### src/rtl/rpc_config_path_pkg.sv
// Shared types and constants for the maintenance command arbiter:
// source ids, FSM states, grant payload and default busy windows.
package rpc_config_path_pkg;

    localparam int unsigned MAINT_ARB_CMD_WIDTH  = 19;
    localparam int unsigned MAINT_ARB_BUSY_WIDTH = 16;
    localparam int unsigned MAINT_ARB_STAT_WIDTH = 32;

    // Power-on defaults for the tRFC / tZQCS hold-off windows, in clock cycles
    localparam logic [MAINT_ARB_BUSY_WIDTH-1:0] MAINT_ARB_DEFAULT_REF_BUSY = 16'd260;
    localparam logic [MAINT_ARB_BUSY_WIDTH-1:0] MAINT_ARB_DEFAULT_ZQC_BUSY = 16'd64;

    typedef enum logic [1:0] {
        SRC_REF = 2'd0,
        SRC_ZQC = 2'd1,
        SRC_USR = 2'd2
    } src_e;

    typedef enum logic [1:0] {
        IDLE  = 2'd0,
        ISSUE = 2'd1,
        BLOCK = 2'd2
    } arb_state_e;

    typedef struct packed {
        logic valid;
        src_e src;
    } grant_t;

    // Fixed priority REF > ZQC > USR
    function automatic grant_t prio_grant(input logic ref_v, input logic zqc_v,
                                          input logic usr_v);
        grant_t g;
        g.valid = ref_v | zqc_v | usr_v;
        if (ref_v) begin
            g.src = SRC_REF;
        end else if (zqc_v) begin
            g.src = SRC_ZQC;
        end else begin
            g.src = SRC_USR;
        end
        return g;
    endfunction

endpackage

### src/rtl/maint_busy_counter.sv
// Loadable down-counter with zero / last-cycle flags, timing the tRFC / tZQCS
// hold-off windows after a maintenance command.
module maint_busy_counter #(
    parameter int unsigned WIDTH = 16
) (
    input  logic             clk_i,
    input  logic             rst_ni,
    input  logic             load_i,
    input  logic [WIDTH-1:0] load_val_i,
    input  logic             dec_i,
    output logic             zero_o,
    output logic             last_o
);

    logic [WIDTH-1:0] cnt_q;

    // Load has priority; decrement saturates at zero
    always_ff @(posedge clk_i or negedge rst_ni) begin
        if (!rst_ni) begin
            cnt_q <= '0;
        end else if (load_i) begin
            cnt_q <= load_val_i;
        end else if (dec_i && (cnt_q != '0)) begin
            cnt_q <= cnt_q - WIDTH'(1);
        end
    end

    assign zero_o = (cnt_q == '0);
    assign last_o = (cnt_q == WIDTH'(1));

endmodule

### src/rtl/maint_cmd_arbiter.sv
// Shares the downstream command channel between REF, ZQC and user commands
// (REF > ZQC > USR) and holds off all grants during the post-maintenance busy
// window. Define MAINT_ARB_STATS_EN to add handshake and USR stall counters.
module maint_cmd_arbiter
    import rpc_config_path_pkg::*;
#(
    parameter int unsigned CMD_WIDTH  = MAINT_ARB_CMD_WIDTH,
    parameter int unsigned BUSY_WIDTH = MAINT_ARB_BUSY_WIDTH
) (
    input  logic                  clk_i,
    input  logic                  rst_ni,
    input  logic                  ref_valid_i,
    input  logic [CMD_WIDTH-1:0]  ref_cmd_i,
    output logic                  ref_ready_o,
    input  logic                  zqc_valid_i,
    input  logic [CMD_WIDTH-1:0]  zqc_cmd_i,
    output logic                  zqc_ready_o,
    input  logic                  usr_valid_i,
    input  logic [CMD_WIDTH-1:0]  usr_cmd_i,
    output logic                  usr_ready_o,
    input  logic [BUSY_WIDTH-1:0] ref_busy_i,
    input  logic [BUSY_WIDTH-1:0] zqc_busy_i,
    output logic                  cmd_valid_o,
    output logic [CMD_WIDTH-1:0]  cmd_o,
    input  logic                  cmd_ready_i,
    output logic                  busy_o
`ifdef MAINT_ARB_STATS_EN
    ,
    output logic [MAINT_ARB_STAT_WIDTH-1:0] ref_cnt_o,
    output logic [MAINT_ARB_STAT_WIDTH-1:0] zqc_cnt_o,
    output logic [MAINT_ARB_STAT_WIDTH-1:0] usr_cnt_o,
    output logic [MAINT_ARB_STAT_WIDTH-1:0] stall_cnt_o
`endif
);

    arb_state_e           state_q, state_d;
    src_e                 src_q, src_d;
    logic [CMD_WIDTH-1:0] cmd_q, cmd_d;
    logic                 cmd_valid_q, cmd_valid_d;

    logic                  cnt_load;
    logic [BUSY_WIDTH-1:0] cnt_load_val;
    logic                  cnt_dec;
    logic                  cnt_zero;
    logic                  cnt_last;

    grant_t grant;

    assign grant = prio_grant(ref_valid_i, zqc_valid_i, usr_valid_i);

    always_ff @(posedge clk_i or negedge rst_ni) begin
        if (!rst_ni) begin
            state_q     <= IDLE;
            src_q       <= SRC_REF;
            cmd_q       <= '0;
            cmd_valid_q <= 1'b0;
        end else begin
            state_q     <= state_d;
            src_q       <= src_d;
            cmd_q       <= cmd_d;
            cmd_valid_q <= cmd_valid_d;
        end
    end

    // Next state, issue register and same-cycle source grants
    always_comb begin
        state_d      = state_q;
        src_d        = src_q;
        cmd_d        = cmd_q;
        cmd_valid_d  = cmd_valid_q;
        cnt_load     = 1'b0;
        cnt_load_val = '0;
        cnt_dec      = 1'b0;
        ref_ready_o  = 1'b0;
        zqc_ready_o  = 1'b0;
        usr_ready_o  = 1'b0;

        case (state_q)
            IDLE: begin
                if (grant.valid) begin
                    cmd_valid_d = 1'b1;
                    src_d       = grant.src;
                    state_d     = ISSUE;
                    case (grant.src)
                        SRC_REF: begin
                            ref_ready_o = 1'b1;
                            cmd_d       = ref_cmd_i;
                        end
                        SRC_ZQC: begin
                            zqc_ready_o = 1'b1;
                            cmd_d       = zqc_cmd_i;
                        end
                        default: begin
                            usr_ready_o = 1'b1;
                            cmd_d       = usr_cmd_i;
                        end
                    endcase
                end
            end

            ISSUE: begin
                if (cmd_ready_i) begin
                    cmd_valid_d = 1'b0;
                    state_d     = IDLE;
                    // Busy windows are sampled here; a zero window skips BLOCK
                    case (src_q)
                        SRC_REF: begin
                            cnt_load     = 1'b1;
                            cnt_load_val = ref_busy_i;
                            if (ref_busy_i != '0) begin
                                state_d = BLOCK;
                            end
                        end
                        SRC_ZQC: begin
                            cnt_load     = 1'b1;
                            cnt_load_val = zqc_busy_i;
                            if (zqc_busy_i != '0) begin
                                state_d = BLOCK;
                            end
                        end
                        default: begin
                            state_d = IDLE;
                        end
                    endcase
                end
            end

            BLOCK: begin
                cnt_dec = 1'b1;
                if (cnt_last || cnt_zero) begin
                    state_d = IDLE;
                end
            end

            default: begin
                state_d     = IDLE;
                cmd_valid_d = 1'b0;
            end
        endcase
    end

    maint_busy_counter #(
        .WIDTH (BUSY_WIDTH)
    ) u_busy_cnt (
        .clk_i      (clk_i),
        .rst_ni     (rst_ni),
        .load_i     (cnt_load),
        .load_val_i (cnt_load_val),
        .dec_i      (cnt_dec),
        .zero_o     (cnt_zero),
        .last_o     (cnt_last)
    );

    assign cmd_o       = cmd_q;
    assign cmd_valid_o = cmd_valid_q;
    assign busy_o      = (state_q == BLOCK);

`ifdef MAINT_ARB_STATS_EN
    logic [MAINT_ARB_STAT_WIDTH-1:0] ref_cnt_q, zqc_cnt_q, usr_cnt_q, stall_cnt_q;
    logic                            dn_hs;

    assign dn_hs = cmd_valid_q && cmd_ready_i;

    // Free-running wrap-around statistics, cleared only by reset
    always_ff @(posedge clk_i or negedge rst_ni) begin
        if (!rst_ni) begin
            ref_cnt_q   <= '0;
            zqc_cnt_q   <= '0;
            usr_cnt_q   <= '0;
            stall_cnt_q <= '0;
        end else begin
            if (dn_hs && (src_q == SRC_REF)) begin
                ref_cnt_q <= ref_cnt_q + MAINT_ARB_STAT_WIDTH'(1);
            end
            if (dn_hs && (src_q == SRC_ZQC)) begin
                zqc_cnt_q <= zqc_cnt_q + MAINT_ARB_STAT_WIDTH'(1);
            end
            if (dn_hs && (src_q == SRC_USR)) begin
                usr_cnt_q <= usr_cnt_q + MAINT_ARB_STAT_WIDTH'(1);
            end
            if (usr_valid_i && !usr_ready_o) begin
                stall_cnt_q <= stall_cnt_q + MAINT_ARB_STAT_WIDTH'(1);
            end
        end
    end

    assign ref_cnt_o   = ref_cnt_q;
    assign zqc_cnt_o   = zqc_cnt_q;
    assign usr_cnt_o   = usr_cnt_q;
    assign stall_cnt_o = stall_cnt_q;
`endif

endmodule

### config.mk
export PLATFORM = asap7
export DESIGN_NAME = maint_cmd_arbiter
export DESIGN_NICKNAME = d
export VERILOG_FILES = /design/src/rtl/rpc_config_path_pkg.sv /design/src/rtl/maint_busy_counter.sv /design/src/rtl/maint_cmd_arbiter.sv
export SDC_FILE = /design/constraint.sdc
export NUM_CORES = 1
export LEC_CHECK = 0
export BUFFER_PORTS_ARGS = -buffer_cell BUFx2_ASAP7_75t_R
export CORE_MARGIN = 1
export CORE_UTILIZATION = 35
export CORNER = BC
export CTS_BUF_LIST = BUFx4_ASAP7_75t_R
export DETAILED_ROUTE_END_ITERATION = 10
export GPL_ROUTABILITY_DRIVEN = 0
export GPL_TIMING_DRIVEN = 0
export PLACE_DENSITY = 0.61
export SLEW_MARGIN = 25
export SYNTH_ARGS = -nofsm -noshare
export SYNTH_HDL_FRONTEND = slang
export SYNTH_HIERARCHICAL = 1
export SYNTH_MINIMUM_KEEP_SIZE = 0
export SYNTH_SLANG_ARGS = --single-unit
### constraint.sdc
# times in ps, capacitances in fF
create_clock -name clk_i -period 335 [get_ports clk_i]
set_clock_uncertainty 20 [all_clocks]
set_input_delay 16.75 -clock clk_i [delete_from_list [all_inputs] [get_ports clk_i]]
set_output_delay 16.75 -clock clk_i [all_outputs]
set_load 2 [all_outputs]
---- After elaboration in Yosys (flattened, before gate mapping) ----
Index checks and enable logic that the tools add are counted.
storage, ports and cells
  register bits ........................... 40
  bits of input ports ..................... 95
  output and inout bits ................... 24
  logic and storage cells ................. 63
operators by class
  $add $sub $neg .......................... 1
  eq/ne operators ......................... 8
  mux-type cells .......................... 31
  bitwise gates (word level) .............. 3
  reduce and logical (&&, ||, !) cells .... 15
operator list
  operator                 number
  $mux W16                 4
  $reduce_bool A16 Y1      3
  $pmux W19 S2             1
  $pmux W16 S2             1
  $eq A16 B1 Y1 const B    1
  $logic_not A16 Y1        1
  $sub A16 B1 Y16 const B  1
  $mux W1                  15
  $mux W2                  7
  $eq A2 B1 Y1 const B     3
  $logic_not A2 Y1         3
  $pmux W2 S3              1
  $reduce_and A3 Y1        2
  $ne A2 B2 Y1 const B     2
  $pmux W2 S2              1
  $reduce_or A2 Y1         2
  $pmux W1 S3              1
  $eq A2 B2 Y1 const B     1
  $ne A2 B1 Y1 const B     1
  $or A1 B1 Y1             2
  $reduce_and A2 Y1        1
  $reduce_bool A2 Y1       1
  $logic_and A1 B1 Y1      1
  $logic_or A1 B1 Y1       1
  $not A1 Y1               1

---- Depth between registers and ports, before layout ----
Gate-level depths: netlist (run 1).
  depth in word-level cells ............... 7
  gate-level depth with buffers ........... 9
  mapped depth without buffers ............ 6

---- By module ----
Netlist (run 1), hierarchy kept.
modules (own cells, without submodules)
  module              instances  cells each  area an instance (µm²)  sequential area each (µm²)
  maint_cmd_arbiter   1          249         29.000                  9.098
  maint_busy_counter  1          115         16.053                  6.065

---- Worst setup path before layout (run 1) ----
OpenSTA, ideal clock, no wires.
  path kind ............................... register to register
  from .................................... register state_q[1]
  to ...................................... register u_busy_cnt.cnt_q[13]
  library setup time ...................... 14.7 ps
  arrival time ............................ 195.2 ps
  data required time ...................... 300.3 ps
  setup slack ............................. 105.0 ps
  cell stages (with the launch flop) ...... 9
  buffers on the path ..................... 2
  clock period less this slack ............ 230.0 ps
  path through ............................ DFFASRHQNx1 BUFx2 INVx1 AND2x2 BUFx2 INVx1 OR5x1 XOR2x2 AO21x1
between the ends
  word-level cells in the longest chain between the ends .. 4
  elaborated cells on any way between the ends .. 8
  those cells by class .................... eq/ne (2); mux (4); reduce/logical (2)
RTL lines
  element                              line                      text
  start: declaration                   maint_cmd_arbiter.sv:36   arb_state_e state_q, state_d;
  start signal: assignment             maint_cmd_arbiter.sv:58   state_q <= state_d;
  $eq A2 B2 Y1                         --
  named net busy_o                     maint_cmd_arbiter.sv:26   output logic busy_o
  $mux W1                              maint_cmd_arbiter.sv:78   case (state_q)
  $logic_and A1 B1 Y1                  maint_busy_counter.sv:23  end else if (dec_i && (cnt_q != '0)) begin
  $reduce_bool A2 Y1 (no source line)  --
  end signal: assignment               maint_busy_counter.sv:22  cnt_q <= load_val_i;
  end signal: assignment               maint_busy_counter.sv:24  cnt_q <= cnt_q - WIDTH'(1);
  end: declaration                     maint_busy_counter.sv:15  logic [WIDTH-1:0] cnt_q;
The timed path passes the listed nets, and every way through them passes these cells.
A chain may end at the register's enable or synchronous reset.

---- Worst setup path in the final report (run 1) ----
  from .................................... register state_q[1]
  to ...................................... register u_busy_cnt.cnt_q[13]
between the ends
  word-level cells in the longest chain between the ends .. 4
  elaborated cells on any way between the ends .. 8
  those cells by class .................... eq/ne (2); mux (4); reduce/logical (2)
RTL lines
  element                              line
  $eq A2 B2 Y1                         maint_cmd_arbiter.sv:78
  $mux W1                              maint_cmd_arbiter.sv:78
  $logic_and A1 B1 Y1                  maint_busy_counter.sv:23
  $reduce_bool A2 Y1 (no source line)  --
Several ways; a longest one is shown, not always the timed one.

==> impl_metrics.xml, run 1 <==
<?xml version="1.0" encoding="UTF-8"?>
<metrics>
  <group name="floorplanning">
    <metric name="placement_rows" unit="">41</metric>
    <metric name="ioPinCount" unit="">119</metric>
    <metric name="fp.dieArea" unit="um2">178</metric>
    <metric name="dieWidth" unit="um">13.3</metric>
    <metric name="floorplan.initialDensity" unit="%">36.1</metric>
    <metric name="die_y" unit="um">13.3</metric>
    <metric name="core_area" unit="um2">125</metric>
  </group>
  <group name="global_routing">
    <metric name="grt_start_max_net_pins" unit="">41</metric>
    <metric name="grt_use_total" unit="%">8.07</metric>
    <metric name="first_pass_grt_wire_length" unit="um">1880</metric>
    <metric name="first_global_vias" unit="">4276</metric>
    <metric name="gr-total-overflow" unit="">0</metric>
  </group>
  <group name="timing">
    <metric name="finalWorstPathRequiredPeriod" unit="ps">245</metric>
    <metric name="max_slew_margin" unit="%">57.9</metric>
    <metric name="rsz0062_at_grt" unit="">false</metric>
    <metric name="finalHoldViolations" unit="">0</metric>
    <metric name="sum_of_negative_setup_slack" unit="ps">0</metric>
    <metric name="setup-violations-final" unit="">0</metric>
    <metric name="post-route-period-util" unit="%">73.1</metric>
    <metric name="hold_ws" unit="ps">1.25</metric>
    <metric name="tightestPinTransition" unit="ps">135</metric>
    <metric name="fmax" unit="GHz">4.09</metric>
    <metric name="slew_viol_final" unit="">0</metric>
  </group>
  <group name="synth">
    <metric name="ys_top_cells_by_area" unit="">DFFASRHQNx1_ASAP7_75t_R 34%, AND2x2_ASAP7_75t_R 9.7%, NAND2x1_ASAP7_75t_R 7.0%</metric>
    <metric name="synthesis.area_per_instance" unit="um2">0.124</metric>
    <metric name="synth_top_cell_area_share" unit="%">33.7</metric>
    <metric name="synth_largest_area_cell" unit="">DFFASRHQNx1_ASAP7_75t_R</metric>
    <metric name="syn-cell-area" unit="um2">45.1</metric>
    <metric name="yosysUniqueCellTypes" unit="">36</metric>
    <metric name="synth_cells" unit="">364</metric>
    <metric name="yosys_warnings" unit="">33</metric>
    <metric name="synth_seq_area_share" unit="%">33.7</metric>
    <metric name="yosys_reg_bits" unit="">40</metric>
  </group>
  <group name="pwr">
    <metric name="maximum_vdd_ir_drop" unit="mV">7.93</metric>
    <metric name="share_comb_of_total_power" unit="%">61.9</metric>
    <metric name="power.density" unit="nW/um2">19400</metric>
    <metric name="static-leakage-power" unit="nW">35.2</metric>
    <metric name="switchingPower" unit="mW">0.488</metric>
    <metric name="fraction_of_power_consumed_by_sequential_logic" unit="%">29.3</metric>
    <metric name="internal-power" unit="mW">0.748</metric>
    <metric name="power_switching_share" unit="%">39.5</metric>
    <metric name="share_clk_of_total_power" unit="%">8.7</metric>
  </group>
  <group name="setup_path">
    <metric name="crit_family" unit="">buffers and inverters</metric>
    <metric name="worstPathCellList" unit="">BUFx2 -&gt; INVx1 -&gt; AND2x2 -&gt; BUFx2 -&gt; INVx1 -&gt; OR5x1 -&gt; XOR2x2 -&gt; AO21x1</metric>
    <metric name="worst_r2r_startpoint" unit="">state_q[1]</metric>
    <metric name="max_stage_delay" unit="ps">40</metric>
    <metric name="startpoint_type" unit="">flip-flop</metric>
    <metric name="worst-setup-path-type" unit="">flip-flop to flip-flop</metric>
    <metric name="max_stage_delay_cell_worst_path" unit="">DFFASRHQNx1_ASAP7_75t_R</metric>
    <metric name="cp_num_buf_inv" unit="">4</metric>
    <metric name="crit_start" unit="">state_q[1]</metric>
    <metric name="cp.arrival" unit="ps">255</metric>
    <metric name="worstSetupEndpointType" unit="">flip-flop</metric>
    <metric name="worst_ep_required" unit="ps">345</metric>
    <metric name="critical_path.max_fanout" unit="">8</metric>
  </group>
  <group name="finish">
    <metric name="area_taken_by_multi_input_logic_gates" unit="um2">25.0</metric>
    <metric name="antenna_cells" unit="">0</metric>
    <metric name="layout.cells.most_common" unit="">BUFx2_ASAP7_75t_R</metric>
    <metric name="syn2layout_area_growth" unit="%">41.7</metric>
    <metric name="fillers" unit="">729</metric>
    <metric name="layout-drive-gt1-share" unit="%">55.1</metric>
    <metric name="final_cell_mix" unit="">205 x BUFx2_ASAP7_75t_R, 54 x INVx1_ASAP7_75t_R, 50 x AND2x2_ASAP7_75t_R</metric>
    <metric name="finish.instance_area" unit="um2">63.8</metric>
    <metric name="layout.nets" unit="">696</metric>
    <metric name="seq_area" unit="um2">15.2</metric>
  </group>
  <group name="hold_path">
    <metric name="hp-class" unit="">primary input to flip-flop</metric>
    <metric name="worstHoldStart" unit="">usr_cmd_i[16]</metric>
  </group>
  <group name="route">
    <metric name="drtPass1Iterations" unit="">4</metric>
    <metric name="drt-wirelength-per-cell" unit="um">1.66</metric>
    <metric name="vias_per_cell" unit="">5.96</metric>
    <metric name="first_iter_violations" unit="">71</metric>
    <metric name="dr_total_vias" unit="">4077</metric>
    <metric name="final_antenna_net_count" unit="">0</metric>
    <metric name="wirelength" unit="um">1140</metric>
    <metric name="drc" unit="">0</metric>
  </group>
  <group name="clock_network">
    <metric name="clock_edge_transition_at_the_registers_on_the_reported_setup_and_hold_paths" unit="ps">21</metric>
    <metric name="clk_root_buffer_cell" unit="">BUFx4_ASAP7_75t_R</metric>
    <metric name="clock_buffer_depth" unit="">2</metric>
    <metric name="ctsHtreeMaxLevel" unit="">2</metric>
    <metric name="cts_sinks" unit="">40</metric>
    <metric name="clock_tree_from_tritoncts" unit="">built</metric>
    <metric name="cts_post_setup_buffers_inserted" unit="">0</metric>
    <metric name="worst_skew_pair.late_latency" unit="ps">44</metric>
    <metric name="cts_buffers" unit="">5</metric>
  </group>
  <group name="job">
    <metric name="max-cap-violations" unit="">0</metric>
  </group>
  <group name="placed_design">
    <metric name="numPortBuffers" unit="">117</metric>
    <metric name="dpl-instance-area" unit="um2">57.6</metric>
    <metric name="place.detailed.hpwl" unit="um">906</metric>
  </group>
  <group name="outcome">
    <metric name="result_of_the_run" unit="">complete, no violations</metric>
  </group>
</metrics>
[cell families (layout without fill, tap and decap cells)]
family / Yosys count / count (layout) / synth area share, %
other: 2 / 40 / 0.194
DFF: 40 / 40 / 33.7
and+or+nand+nor: 138 / 138 / 28.9
AOI/OAI and AO/OA: 95 / 95 / 23.0
xor gates and xnor gates: 10 / 10 / 3.62
buffers and inverters: 79 / 279 / 10.6
[state kept, by name (all words and copies together) (netlist names)]
name / flops
cmd_valid_o: 1
state_q: 2
cmd_o: 19
src_q: 2
u_busy_cnt/cnt_q: 16
[tightest hold or removal path: stages]
cell                 delay, ps
BUFx2_ASAP7_75t_R           10
INVx1_ASAP7_75t_R            4
OA21x2_ASAP7_75t_R          13
OA211x2_ASAP7_75t_R         17
BUFx2_ASAP7_75t_R           12
AOI21x1_ASAP7_75t_R          5
[through the flow]
stage	power [mW]	cells	setup WS (ps)	util, %
floorplan	0.935	402	105	-
global route	1.29	684	84.6	51.1
CTS	1.24	684	92.1	51.1
global placement	1.08	601	96.9	46.1
finish	1.24	684	90.2	51.1
detailed placement	1.08	601	95.8	46.1
[cell type report]
cell class	instances	area share (%)
plain buffers	25	3.77
clock buffers	5	0.799
clock inverters	3	0.365
inverters	54	3.70
multi-input cells	243	39.2
flip-flops and latches	40	23.7
well taps	82	3.75
tie cells	40	2.74
repair buffers	192	21.9
[synthesized netlist by cell type]
master and number:
AND2x2_ASAP7_75t_R 50, AND2x4_ASAP7_75t_R 1, AND3x1_ASAP7_75t_R 7, AND3x2_ASAP7_75t_R 2, AND4x1_ASAP7_75t_R 5, AND4x2_ASAP7_75t_R 4, AND5x1_ASAP7_75t_R 1, AO21x1_ASAP7_75t_R 33
AO21x2_ASAP7_75t_R 1, AO221x1_ASAP7_75t_R 1, AO222x2_ASAP7_75t_R 5, AO22x1_ASAP7_75t_R 2, AOI211x1_ASAP7_75t_R 1, AOI21x1_ASAP7_75t_R 15, AOI221x1_ASAP7_75t_R 1, BUFx2_ASAP7_75t_R 13
BUFx3_ASAP7_75t_R 5, BUFx6f_ASAP7_75t_R 7, DFFASRHQNx1_ASAP7_75t_R 40, INVx1_ASAP7_75t_R 54, NAND2x1_ASAP7_75t_R 36, NAND3x1_ASAP7_75t_R 4, NOR2x1_ASAP7_75t_R 3, NOR2x2_ASAP7_75t_R 1
OA211x2_ASAP7_75t_R 19, OA21x2_ASAP7_75t_R 15, OAI21x1_ASAP7_75t_R 2, OR3x1_ASAP7_75t_R 10, OR3x2_ASAP7_75t_R 1, OR4x1_ASAP7_75t_R 7, OR5x1_ASAP7_75t_R 6, TIEHIx1_ASAP7_75t_R 2
XNOR2x1_ASAP7_75t_R 1, XNOR2x2_ASAP7_75t_R 4, XOR2x1_ASAP7_75t_R 1, XOR2x2_ASAP7_75t_R 4
[power groups by stage]
stage                     sequential, mW  combinational [mW]  clock, mW
after detailed placement           0.369               0.713          0
after global routing               0.369               0.801      0.115
after CTS                          0.364               0.767      0.110
final                              0.363               0.765      0.108
after global placement             0.368               0.708          0
after floorplan                    0.359               0.575          0
[repair_timing]
action                    in CTS  in global routing
hold buffers                  75                  0
resized for setup              0                  0
hold endpoints to repair      69                  0
[final timing paths]
path                                              to  slack (ps)  depth (start not counted)
worst max register to register  u_busy_cnt/cnt_q[13]          90                          8
min in group asynchronous                   cmd_o[3]          11                          4
max in group asynchronous       u_busy_cnt/cnt_q[10]         257                          4
worst min-delay path                       cmd_o[16]           1                          6
worst min register to register             cmd_o[11]          19                          1
worst max-delay path            u_busy_cnt/cnt_q[13]          90                          8
[metal layers]
metal	routed length (um)	global-route usage, %
M5	83	4.15
M4	85	2.26
M6	0	0
M7	0	0
M2	435	17.3
M3	532	16.0
Note: power is estimated with default switching activity, not from simulation.
==> run 2: changes to the inputs <==
==> constraint.sdc (replaced) <==
# times in ps, capacitances in fF
create_clock -name clk_i -period 237 [get_ports clk_i]
set_clock_uncertainty 20 [all_clocks]
set_input_delay 11.85 -clock clk_i [delete_from_list [all_inputs] [get_ports clk_i]]
set_output_delay 11.85 -clock clk_i [all_outputs]
set_load 2 [all_outputs]
==> run 2 against run 1 <==
Sequential power up 40%. Highest routed layer unchanged. Critical endpoint is now u_busy_cnt/cnt_q[3]. Largest power group unchanged. Register-to-register slack worse by 85 ps. Global-route usage grew 0.31 points.
==> impl_metrics.xml, run 2 (synthesized netlist as in run 1, its figures left out) <==
<?xml version="1.0" encoding="UTF-8"?>
<metrics>
  <group name="timing">
    <metric name="setup-violations-final" unit="">0</metric>
    <metric name="post-route-period-util" unit="%">97.8</metric>
    <metric name="finalWorstPathRequiredPeriod" unit="ps">232</metric>
    <metric name="finalHoldViolations" unit="">0</metric>
    <metric name="max_slew_margin" unit="%">57.6</metric>
    <metric name="hold_ws" unit="ps">1.51</metric>
    <metric name="fmax" unit="GHz">4.31</metric>
    <metric name="sum_of_negative_setup_slack" unit="ps">0</metric>
    <metric name="rsz0062_at_grt" unit="">true</metric>
    <metric name="slew_viol_final" unit="">0</metric>
    <metric name="tightestPinTransition" unit="ps">136</metric>
  </group>
  <group name="route">
    <metric name="dr_total_vias" unit="">4306</metric>
    <metric name="vias_per_cell" unit="">5.85</metric>
    <metric name="drtPass1Iterations" unit="">4</metric>
    <metric name="final_antenna_net_count" unit="">0</metric>
    <metric name="first_iter_violations" unit="">88</metric>
    <metric name="drt-wirelength-per-cell" unit="um">1.61</metric>
    <metric name="wirelength" unit="um">1190</metric>
    <metric name="drc" unit="">0</metric>
  </group>
  <group name="pwr">
    <metric name="static-leakage-power" unit="nW">38.1</metric>
    <metric name="maximum_vdd_ir_drop" unit="mV">11.7</metric>
    <metric name="power.density" unit="nW/um2">27500</metric>
  </group>
  <group name="clock_network">
    <metric name="cts_sinks" unit="">40</metric>
    <metric name="cts_buffers" unit="">5</metric>
    <metric name="ctsHtreeMaxLevel" unit="">2</metric>
    <metric name="clock_tree_from_tritoncts" unit="">built</metric>
    <metric name="clock_buffer_depth" unit="">2</metric>
    <metric name="clock_edge_transition_at_the_registers_on_the_reported_setup_and_hold_paths" unit="ps">20</metric>
    <metric name="worst_skew_pair.late_latency" unit="ps">43</metric>
    <metric name="clk_root_buffer_cell" unit="">BUFx4_ASAP7_75t_R</metric>
  </group>
  <group name="floorplanning">
    <metric name="floorplan.initialDensity" unit="%">36.1</metric>
    <metric name="placement_rows" unit="">41</metric>
    <metric name="ioPinCount" unit="">119</metric>
    <metric name="core_area" unit="um2">125</metric>
    <metric name="fp.dieArea" unit="um2">178</metric>
    <metric name="die_y" unit="um">13.3</metric>
    <metric name="dieWidth" unit="um">13.3</metric>
  </group>
  <group name="finish">
    <metric name="seq_area" unit="um2">15.2</metric>
    <metric name="layout.cells.most_common" unit="">BUFx2_ASAP7_75t_R</metric>
    <metric name="final_cell_mix" unit="">251 x BUFx2_ASAP7_75t_R, 52 x INVx1_ASAP7_75t_R, 50 x AND2x2_ASAP7_75t_R</metric>
    <metric name="syn2layout_area_growth" unit="%">50.5</metric>
    <metric name="area_taken_by_multi_input_logic_gates" unit="um2">25.0</metric>
    <metric name="fillers" unit="">723</metric>
    <metric name="antenna_cells" unit="">0</metric>
    <metric name="fin_util" unit="%">54.3</metric>
    <metric name="layout-drive-gt1-share" unit="%">59.0</metric>
    <metric name="layout.nets" unit="">748</metric>
    <metric name="largest_reg_flops" unit="">19</metric>
  </group>
  <group name="global_routing">
    <metric name="first_pass_grt_wire_length" unit="um">1960</metric>
    <metric name="gr-total-overflow" unit="">0</metric>
    <metric name="grt_start_max_net_pins" unit="">41</metric>
    <metric name="grt_use_total" unit="%">8.39</metric>
    <metric name="first_global_vias" unit="">4492</metric>
  </group>
  <group name="setup_path">
    <metric name="cp.arrival" unit="ps">251</metric>
    <metric name="worst_ep_required" unit="ps">256</metric>
    <metric name="critical_path.max_fanout" unit="">10</metric>
    <metric name="startpoint_type" unit="">flip-flop</metric>
    <metric name="worst-setup-path-type" unit="">flip-flop to flip-flop</metric>
    <metric name="worstSetupEndpointType" unit="">flip-flop</metric>
  </group>
  <group name="outcome">
    <metric name="result_of_the_run" unit="">complete, no violations</metric>
  </group>
  <group name="placed_design">
    <metric name="numPortBuffers" unit="">117</metric>
    <metric name="place.detailed.hpwl" unit="um">906</metric>
  </group>
  <group name="job">
    <metric name="max-cap-violations" unit="">0</metric>
  </group>
  <group name="hold_path">
    <metric name="hp-class" unit="">primary input to flip-flop</metric>
  </group>
</metrics>
-- run 2: cell count changes in the layout (fill, tap and decap cells not counted), sizes merged --
cell  before  now
BUF      222  274
-- run 2: power by group --
group | switching (mW) | internal [mW] | total [mW]
clock | 0.0946 | 0.0579 | 0.152
sequential | 0.0933 | 0.415 | 0.508
combinational | 0.532 | 0.669 | 1.20
-- run 2: cell type report --
class	instances	area share [%]
clock buffers	5	0.753
tie cells	40	2.58
repair buffers	245	26.4
clock inverters	3	0.344
well taps	82	3.53
multi-input cells	243	36.9
flip-flops and latches	40	22.4
inverters	54	3.53
plain buffers	24	3.53
-- run 2: through the flow --
step                power, mW  setup WS, ps  std cells  cell area (um2)
floorplan                1.32          7.02        402             46.7
global placement         1.52         -1.05        601             57.6
detailed placement       1.53         -2.18        601             57.6
CTS                      1.85         0.841        732             67.4
global route             1.93        -0.548        736             67.8
finish                   1.86          5.12        736             67.8
-- run 2: critical path: stages, from the launching register on --
cell and delay [ps]:
DFFASRHQNx1_ASAP7_75t_R 55, AND4x2_ASAP7_75t_R 39, AND4x2_ASAP7_75t_R 36, BUFx6f_ASAP7_75t_R 19, NOR2x2_ASAP7_75t_R 10, OR3x1_ASAP7_75t_R 20
OA211x2_ASAP7_75t_R 25
-- run 2: path summary, 6_finish.rpt --
kind                                        end  cells after the start  slack, ps                 from
setup reg to reg            u_busy_cnt/cnt_q[3]                      6          5  u_busy_cnt/cnt_q[6]
setup / recovery            u_busy_cnt/cnt_q[3]                      6          5  u_busy_cnt/cnt_q[6]
hold / removal                       state_q[1]                      4          2        ref_busy_i[8]
min in group asynchronous              cmd_o[3]                      4          4               rst_ni
max in group asynchronous  u_busy_cnt/cnt_q[10]                      4        163               rst_ni
hold reg to reg                        src_q[1]                      2         30             src_q[1]
-- run 2: what timing repair did --
| item | CTS | global route |
|---|---|---|
| resized for setup | 1 | 4 |
| setup endpoints to repair | 2 | 10 |
| setup buffers | 1 | 3 |
| hold endpoints to repair | 79 | 2 |
| hold buffers | 122 | 2 |
-- run 2: metal layers --
metal,track usage [%],vias to the layer above,wire [um]
M1,-,1757,-
M2,17.5,2226,445
M3,17.2,246,569
M4,2.13,77,87
M5,4.22,0,85
M6,0,0,0
M7,0,-,0
==> run 3: changes to the inputs <==
--- a/config.mk
+++ b/config.mk
@@ -5,6 +5,7 @@
 export SDC_FILE = /design/constraint.sdc
 export NUM_CORES = 1
 export LEC_CHECK = 0
+export ABC_AREA = 1
 export BUFFER_PORTS_ARGS = -buffer_cell BUFx2_ASAP7_75t_R
 export CORE_MARGIN = 1
 export CORE_UTILIZATION = 35
@@ -13,10 +14,11 @@
 export DETAILED_ROUTE_END_ITERATION = 10
 export GPL_ROUTABILITY_DRIVEN = 0
 export GPL_TIMING_DRIVEN = 0
-export PLACE_DENSITY = 0.61
+export PLACE_DENSITY = 0.6
 export SLEW_MARGIN = 25
 export SYNTH_ARGS = -nofsm -noshare
 export SYNTH_HDL_FRONTEND = slang
 export SYNTH_HIERARCHICAL = 1
 export SYNTH_MINIMUM_KEEP_SIZE = 0
 export SYNTH_SLANG_ARGS = --single-unit
+export TNS_END_PERCENT = 30
==> constraint.sdc (replaced) <==
# times in ps, capacitances in fF
create_clock -name clk_i -period 240 [get_ports clk_i]
set_clock_uncertainty 20 [all_clocks]
set_input_delay 12 -clock clk_i [delete_from_list [all_inputs] [get_ports clk_i]]
set_output_delay 12 -clock clk_i [all_outputs]
set_load 2 [all_outputs]
==> run 3 against run 2 <==
Non-clock buffer count rose by 37. Die area rose by 6.5%. Utilization rose by 0.81 points. Clock power fell by 4%. Worst hold slack got worse by 0.87 ps. Maximum frequency rose by 1.2%. Critical endpoint is now u_busy_cnt/cnt_q[2]. Largest power group unchanged.
==> impl_metrics.xml, run 3 <==
<?xml version="1.0" encoding="UTF-8"?>
<metrics>
  <group name="outcome">
    <metric name="result_of_the_run" unit="">complete, no violations</metric>
  </group>
  <group name="synth">
    <metric name="synth_cells" unit="">389</metric>
    <metric name="yosys_reg_bits" unit="">40</metric>
    <metric name="most_frequently_used_flop_master_after_synthesis" unit="">DFFASRHQNx1_ASAP7_75t_R</metric>
    <metric name="top_count_cell_post_synth" unit="">NOR2x1_ASAP7_75t_R</metric>
    <metric name="synthesis.area_per_instance" unit="um2">0.125</metric>
    <metric name="synth_top_cell_area_share" unit="%">31.3</metric>
    <metric name="yosysUniqueCellTypes" unit="">26</metric>
    <metric name="synth_seq_area_share" unit="%">31.3</metric>
    <metric name="yosys_warnings" unit="">33</metric>
    <metric name="synth_largest_area_cell" unit="">DFFASRHQNx1_ASAP7_75t_R</metric>
    <metric name="ys_top_cells_by_area" unit="">DFFASRHQNx1_ASAP7_75t_R 31%, AOI21x1_ASAP7_75t_R 11%, NOR2x1_ASAP7_75t_R 11%</metric>
    <metric name="top_cells_by_count_synth" unit="">60 x NOR2x1_ASAP7_75t_R, 49 x NAND2x1_ASAP7_75t_R, 46 x AOI21x1_ASAP7_75t_R, 41 x INVx1_ASAP7_75t_R, 40 x DFFASRHQNx1_ASAP7_75t_R</metric>
    <metric name="async_flop_share" unit="%">100</metric>
    <metric name="syn-cell-area" unit="um2">48.5</metric>
  </group>
  <group name="setup_path">
    <metric name="critical_path.max_fanout" unit="">18</metric>
    <metric name="worst-setup-path-type" unit="">flip-flop to flip-flop</metric>
    <metric name="worst_ep_required" unit="ps">252</metric>
    <metric name="reg2reg_to" unit="">u_busy_cnt/cnt_q[2]</metric>
    <metric name="worst_r2r_startpoint" unit="">state_q[0]</metric>
    <metric name="startpoint_type" unit="">flip-flop</metric>
    <metric name="critPathCapture" unit="">u_busy_cnt/cnt_q[2]</metric>
    <metric name="cp.arrival" unit="ps">241</metric>
    <metric name="crit_start" unit="">state_q[0]</metric>
    <metric name="worst_case_reg_to_reg_path_depth" unit="">9</metric>
    <metric name="timing.reg2reg.setup_slack" unit="ps">11</metric>
    <metric name="worstSetupEndpointType" unit="">flip-flop</metric>
  </group>
  <group name="timing">
    <metric name="tightestPinTransition" unit="ps">148</metric>
    <metric name="setup-violations-final" unit="">0</metric>
    <metric name="rsz0062_at_grt" unit="">false</metric>
    <metric name="fmax" unit="GHz">4.37</metric>
    <metric name="post-route-period-util" unit="%">95.4</metric>
    <metric name="finalHoldViolations" unit="">0</metric>
    <metric name="slew_viol_final" unit="">0</metric>
    <metric name="finalWorstPathRequiredPeriod" unit="ps">229</metric>
    <metric name="max_slew_margin" unit="%">53.8</metric>
  </group>
  <group name="finish">
    <metric name="antenna_cells" unit="">0</metric>
    <metric name="layout.nets" unit="">819</metric>
    <metric name="layoutNonFillerInstCount" unit="">810</metric>
    <metric name="final_cell_mix" unit="">287 x BUFx2_ASAP7_75t_R, 59 x NOR2x1_ASAP7_75t_R, 49 x NAND2x1_ASAP7_75t_R</metric>
    <metric name="layout.cells.most_common" unit="">BUFx2_ASAP7_75t_R</metric>
    <metric name="layout-drive-gt1-share" unit="%">52.1</metric>
    <metric name="syn2layout_area_growth" unit="%">54.4</metric>
    <metric name="largest_reg_flops" unit="">19</metric>
  </group>
  <group name="hold_path">
    <metric name="hp-class" unit="">primary input to flip-flop</metric>
  </group>
  <group name="floorplanning">
    <metric name="placement_rows" unit="">43</metric>
    <metric name="dieWidth" unit="um">13.8</metric>
    <metric name="ioPinCount" unit="">119</metric>
    <metric name="die_y" unit="um">13.8</metric>
    <metric name="fp.dieArea" unit="um2">190</metric>
    <metric name="floorplan.initialDensity" unit="%">35.7</metric>
    <metric name="core_area" unit="um2">136</metric>
  </group>
  <group name="route">
    <metric name="dr_total_vias" unit="">4706</metric>
    <metric name="wirelength" unit="um">1350</metric>
    <metric name="drt-wirelength-per-cell" unit="um">1.67</metric>
    <metric name="drc" unit="">0</metric>
    <metric name="final_antenna_net_count" unit="">0</metric>
    <metric name="first_iter_violations" unit="">60</metric>
    <metric name="drtPass1Iterations" unit="">4</metric>
    <metric name="vias_per_cell" unit="">5.81</metric>
  </group>
  <group name="clock_network">
    <metric name="cts_buffers" unit="">5</metric>
    <metric name="worst_skew_pair.late_latency" unit="ps">44</metric>
    <metric name="ctsHtreeMaxLevel" unit="">2</metric>
    <metric name="clock_edge_transition_at_the_registers_on_the_reported_setup_and_hold_paths" unit="ps">18</metric>
    <metric name="cts_sinks" unit="">40</metric>
    <metric name="clk_root_buffer_cell" unit="">BUFx4_ASAP7_75t_R</metric>
    <metric name="clock_tree_from_tritoncts" unit="">built</metric>
    <metric name="clock_buffer_depth" unit="">2</metric>
  </group>
  <group name="pwr">
    <metric name="maximum_vdd_ir_drop" unit="mV">6.70</metric>
    <metric name="finalPower" unit="mW">2.12</metric>
    <metric name="static-leakage-power" unit="nW">39.9</metric>
    <metric name="power.density" unit="nW/um2">28300</metric>
  </group>
  <group name="placed_design">
    <metric name="numPortBuffers" unit="">118</metric>
    <metric name="place.detailed.hpwl" unit="um">970</metric>
    <metric name="dpl.cell_count" unit="">631</metric>
  </group>
  <group name="global_routing">
    <metric name="gr-total-overflow" unit="">0</metric>
    <metric name="grt_start_max_net_pins" unit="">41</metric>
    <metric name="first_global_vias" unit="">4682</metric>
    <metric name="grt_use_total" unit="%">8.55</metric>
    <metric name="first_pass_grt_wire_length" unit="um">2070</metric>
  </group>
  <group name="job">
    <metric name="max-cap-violations" unit="">0</metric>
  </group>
</metrics>
==> run 3: cell types whose count changed after synthesis, sizes merged, moves of 9 or more <==
cell   previous run  this run
AND2             51        35
AO21             34        10
AO22              2        31
AOI21            15        46
BUF              25        16
INV              54        45
NAND2            36        52
NOR2              4        62
OA21             15         4
OA211            19         0
OAI21             2        18
OR3              11         0
==> run 3: metrics by stage <==
step / utilization [%] / hold WS (ps) / worst slack, ps / setup TNS, ps / area, um2
floorplan: - / -24.9 / -0.0896 / -0.132 / 50.3
detailed placement: 45.1 / 8.56 / -17.6 / -181 / 61.4
CTS: 52.6 / -7.75 / -1.23 / -1.23 / 71.6
global placement: 45.1 / 8.32 / -18.5 / -187 / 61.4
finish: 55.1 / 0.647 / 10.9 / 0 / 74.9
global route: 55.1 / 0.982 / 1.57 / 0 / 74.9
==> run 3: final cells by class <==
cell class                      instances  area (um2)
Tie cell                               40        1.75
Fill cell                             717        61.1
Clock buffer                            5       0.510
Clock inverter                          2       0.146
Inverter                               45        2.06
Sequential cell                        40        15.2
Timing Repair Buffer                  291        21.4
Multi-Input combinational cell        286        29.9
Tap cell                               86        2.51
Buffer                                 15        1.46
==> run 3: worst min-delay path by stage <==
stage	startpoint	end	cells after the start
after floorplan	rst_ni	cmd_o[0]	0
after global placement	zqc_cmd_i[9]	cmd_o[9]	3
after detailed placement	zqc_cmd_i[11]	cmd_o[11]	3
after CTS	usr_cmd_i[8]	cmd_o[8]	6
after global routing	zqc_busy_i[5]	u_busy_cnt/cnt_q[5]	6
final	zqc_busy_i[5]	u_busy_cnt/cnt_q[5]	6
==> run 3: worst max-delay path: stages, from the launching register on <==
cell,delay [ps]
DFFASRHQNx1_ASAP7_75t_R,47
INVx2_ASAP7_75t_R,12
AND3x1_ASAP7_75t_R,19
BUFx5_ASAP7_75t_R,23
AND2x2_ASAP7_75t_R,20
INVx3_ASAP7_75t_R,13
NAND2x2_ASAP7_75t_R,17
BUFx6f_ASAP7_75t_R,21
NOR2x1_ASAP7_75t_R,10
AOI21x1_ASAP7_75t_R,10
==> run 3: cells by family (layout without fill, tap and decap cells) <==
logic type	count (synthesis)	count (layout)	share of synthesized area, %
compound gates	114	114	28.0
xor+xnor	10	10	3.31
buf+inv	61	358	7.00
flops	40	40	31.3
other cells	2	40	0.180
simple gates	162	162	30.2
==> run 3: routing by layer <==
layer | routed length (um) | track usage [%] | up-vias
M5 | 78 | 3.59 | 2
M1 | - | - | 1896
M3 | 693 | 17.9 | 254
M7 | 0 | 0 | -
M4 | 130 | 4.33 | 79
M6 | 0 | 0 | 0
M2 | 447 | 15.9 | 2475
==> run 3: what timing repair did <==
| action | in CTS | in global routing |
|---|---|---|
| setup endpoints to repair | 15 | 13 |
| setup buffers | 2 | 10 |
| resized for setup | 2 | 4 |
| hold buffers | 129 | 32 |
| pin swaps | 1 | 2 |
| endpoints found under the hold margin | 75 | 16 |
==> run 3: power by group <==
| group | internal [mW] | switching, mW |
|---|---|---|
| clock network | 0.0546 | 0.0916 |
| logic | 0.684 | 0.768 |
| registers | 0.421 | 0.0963 |
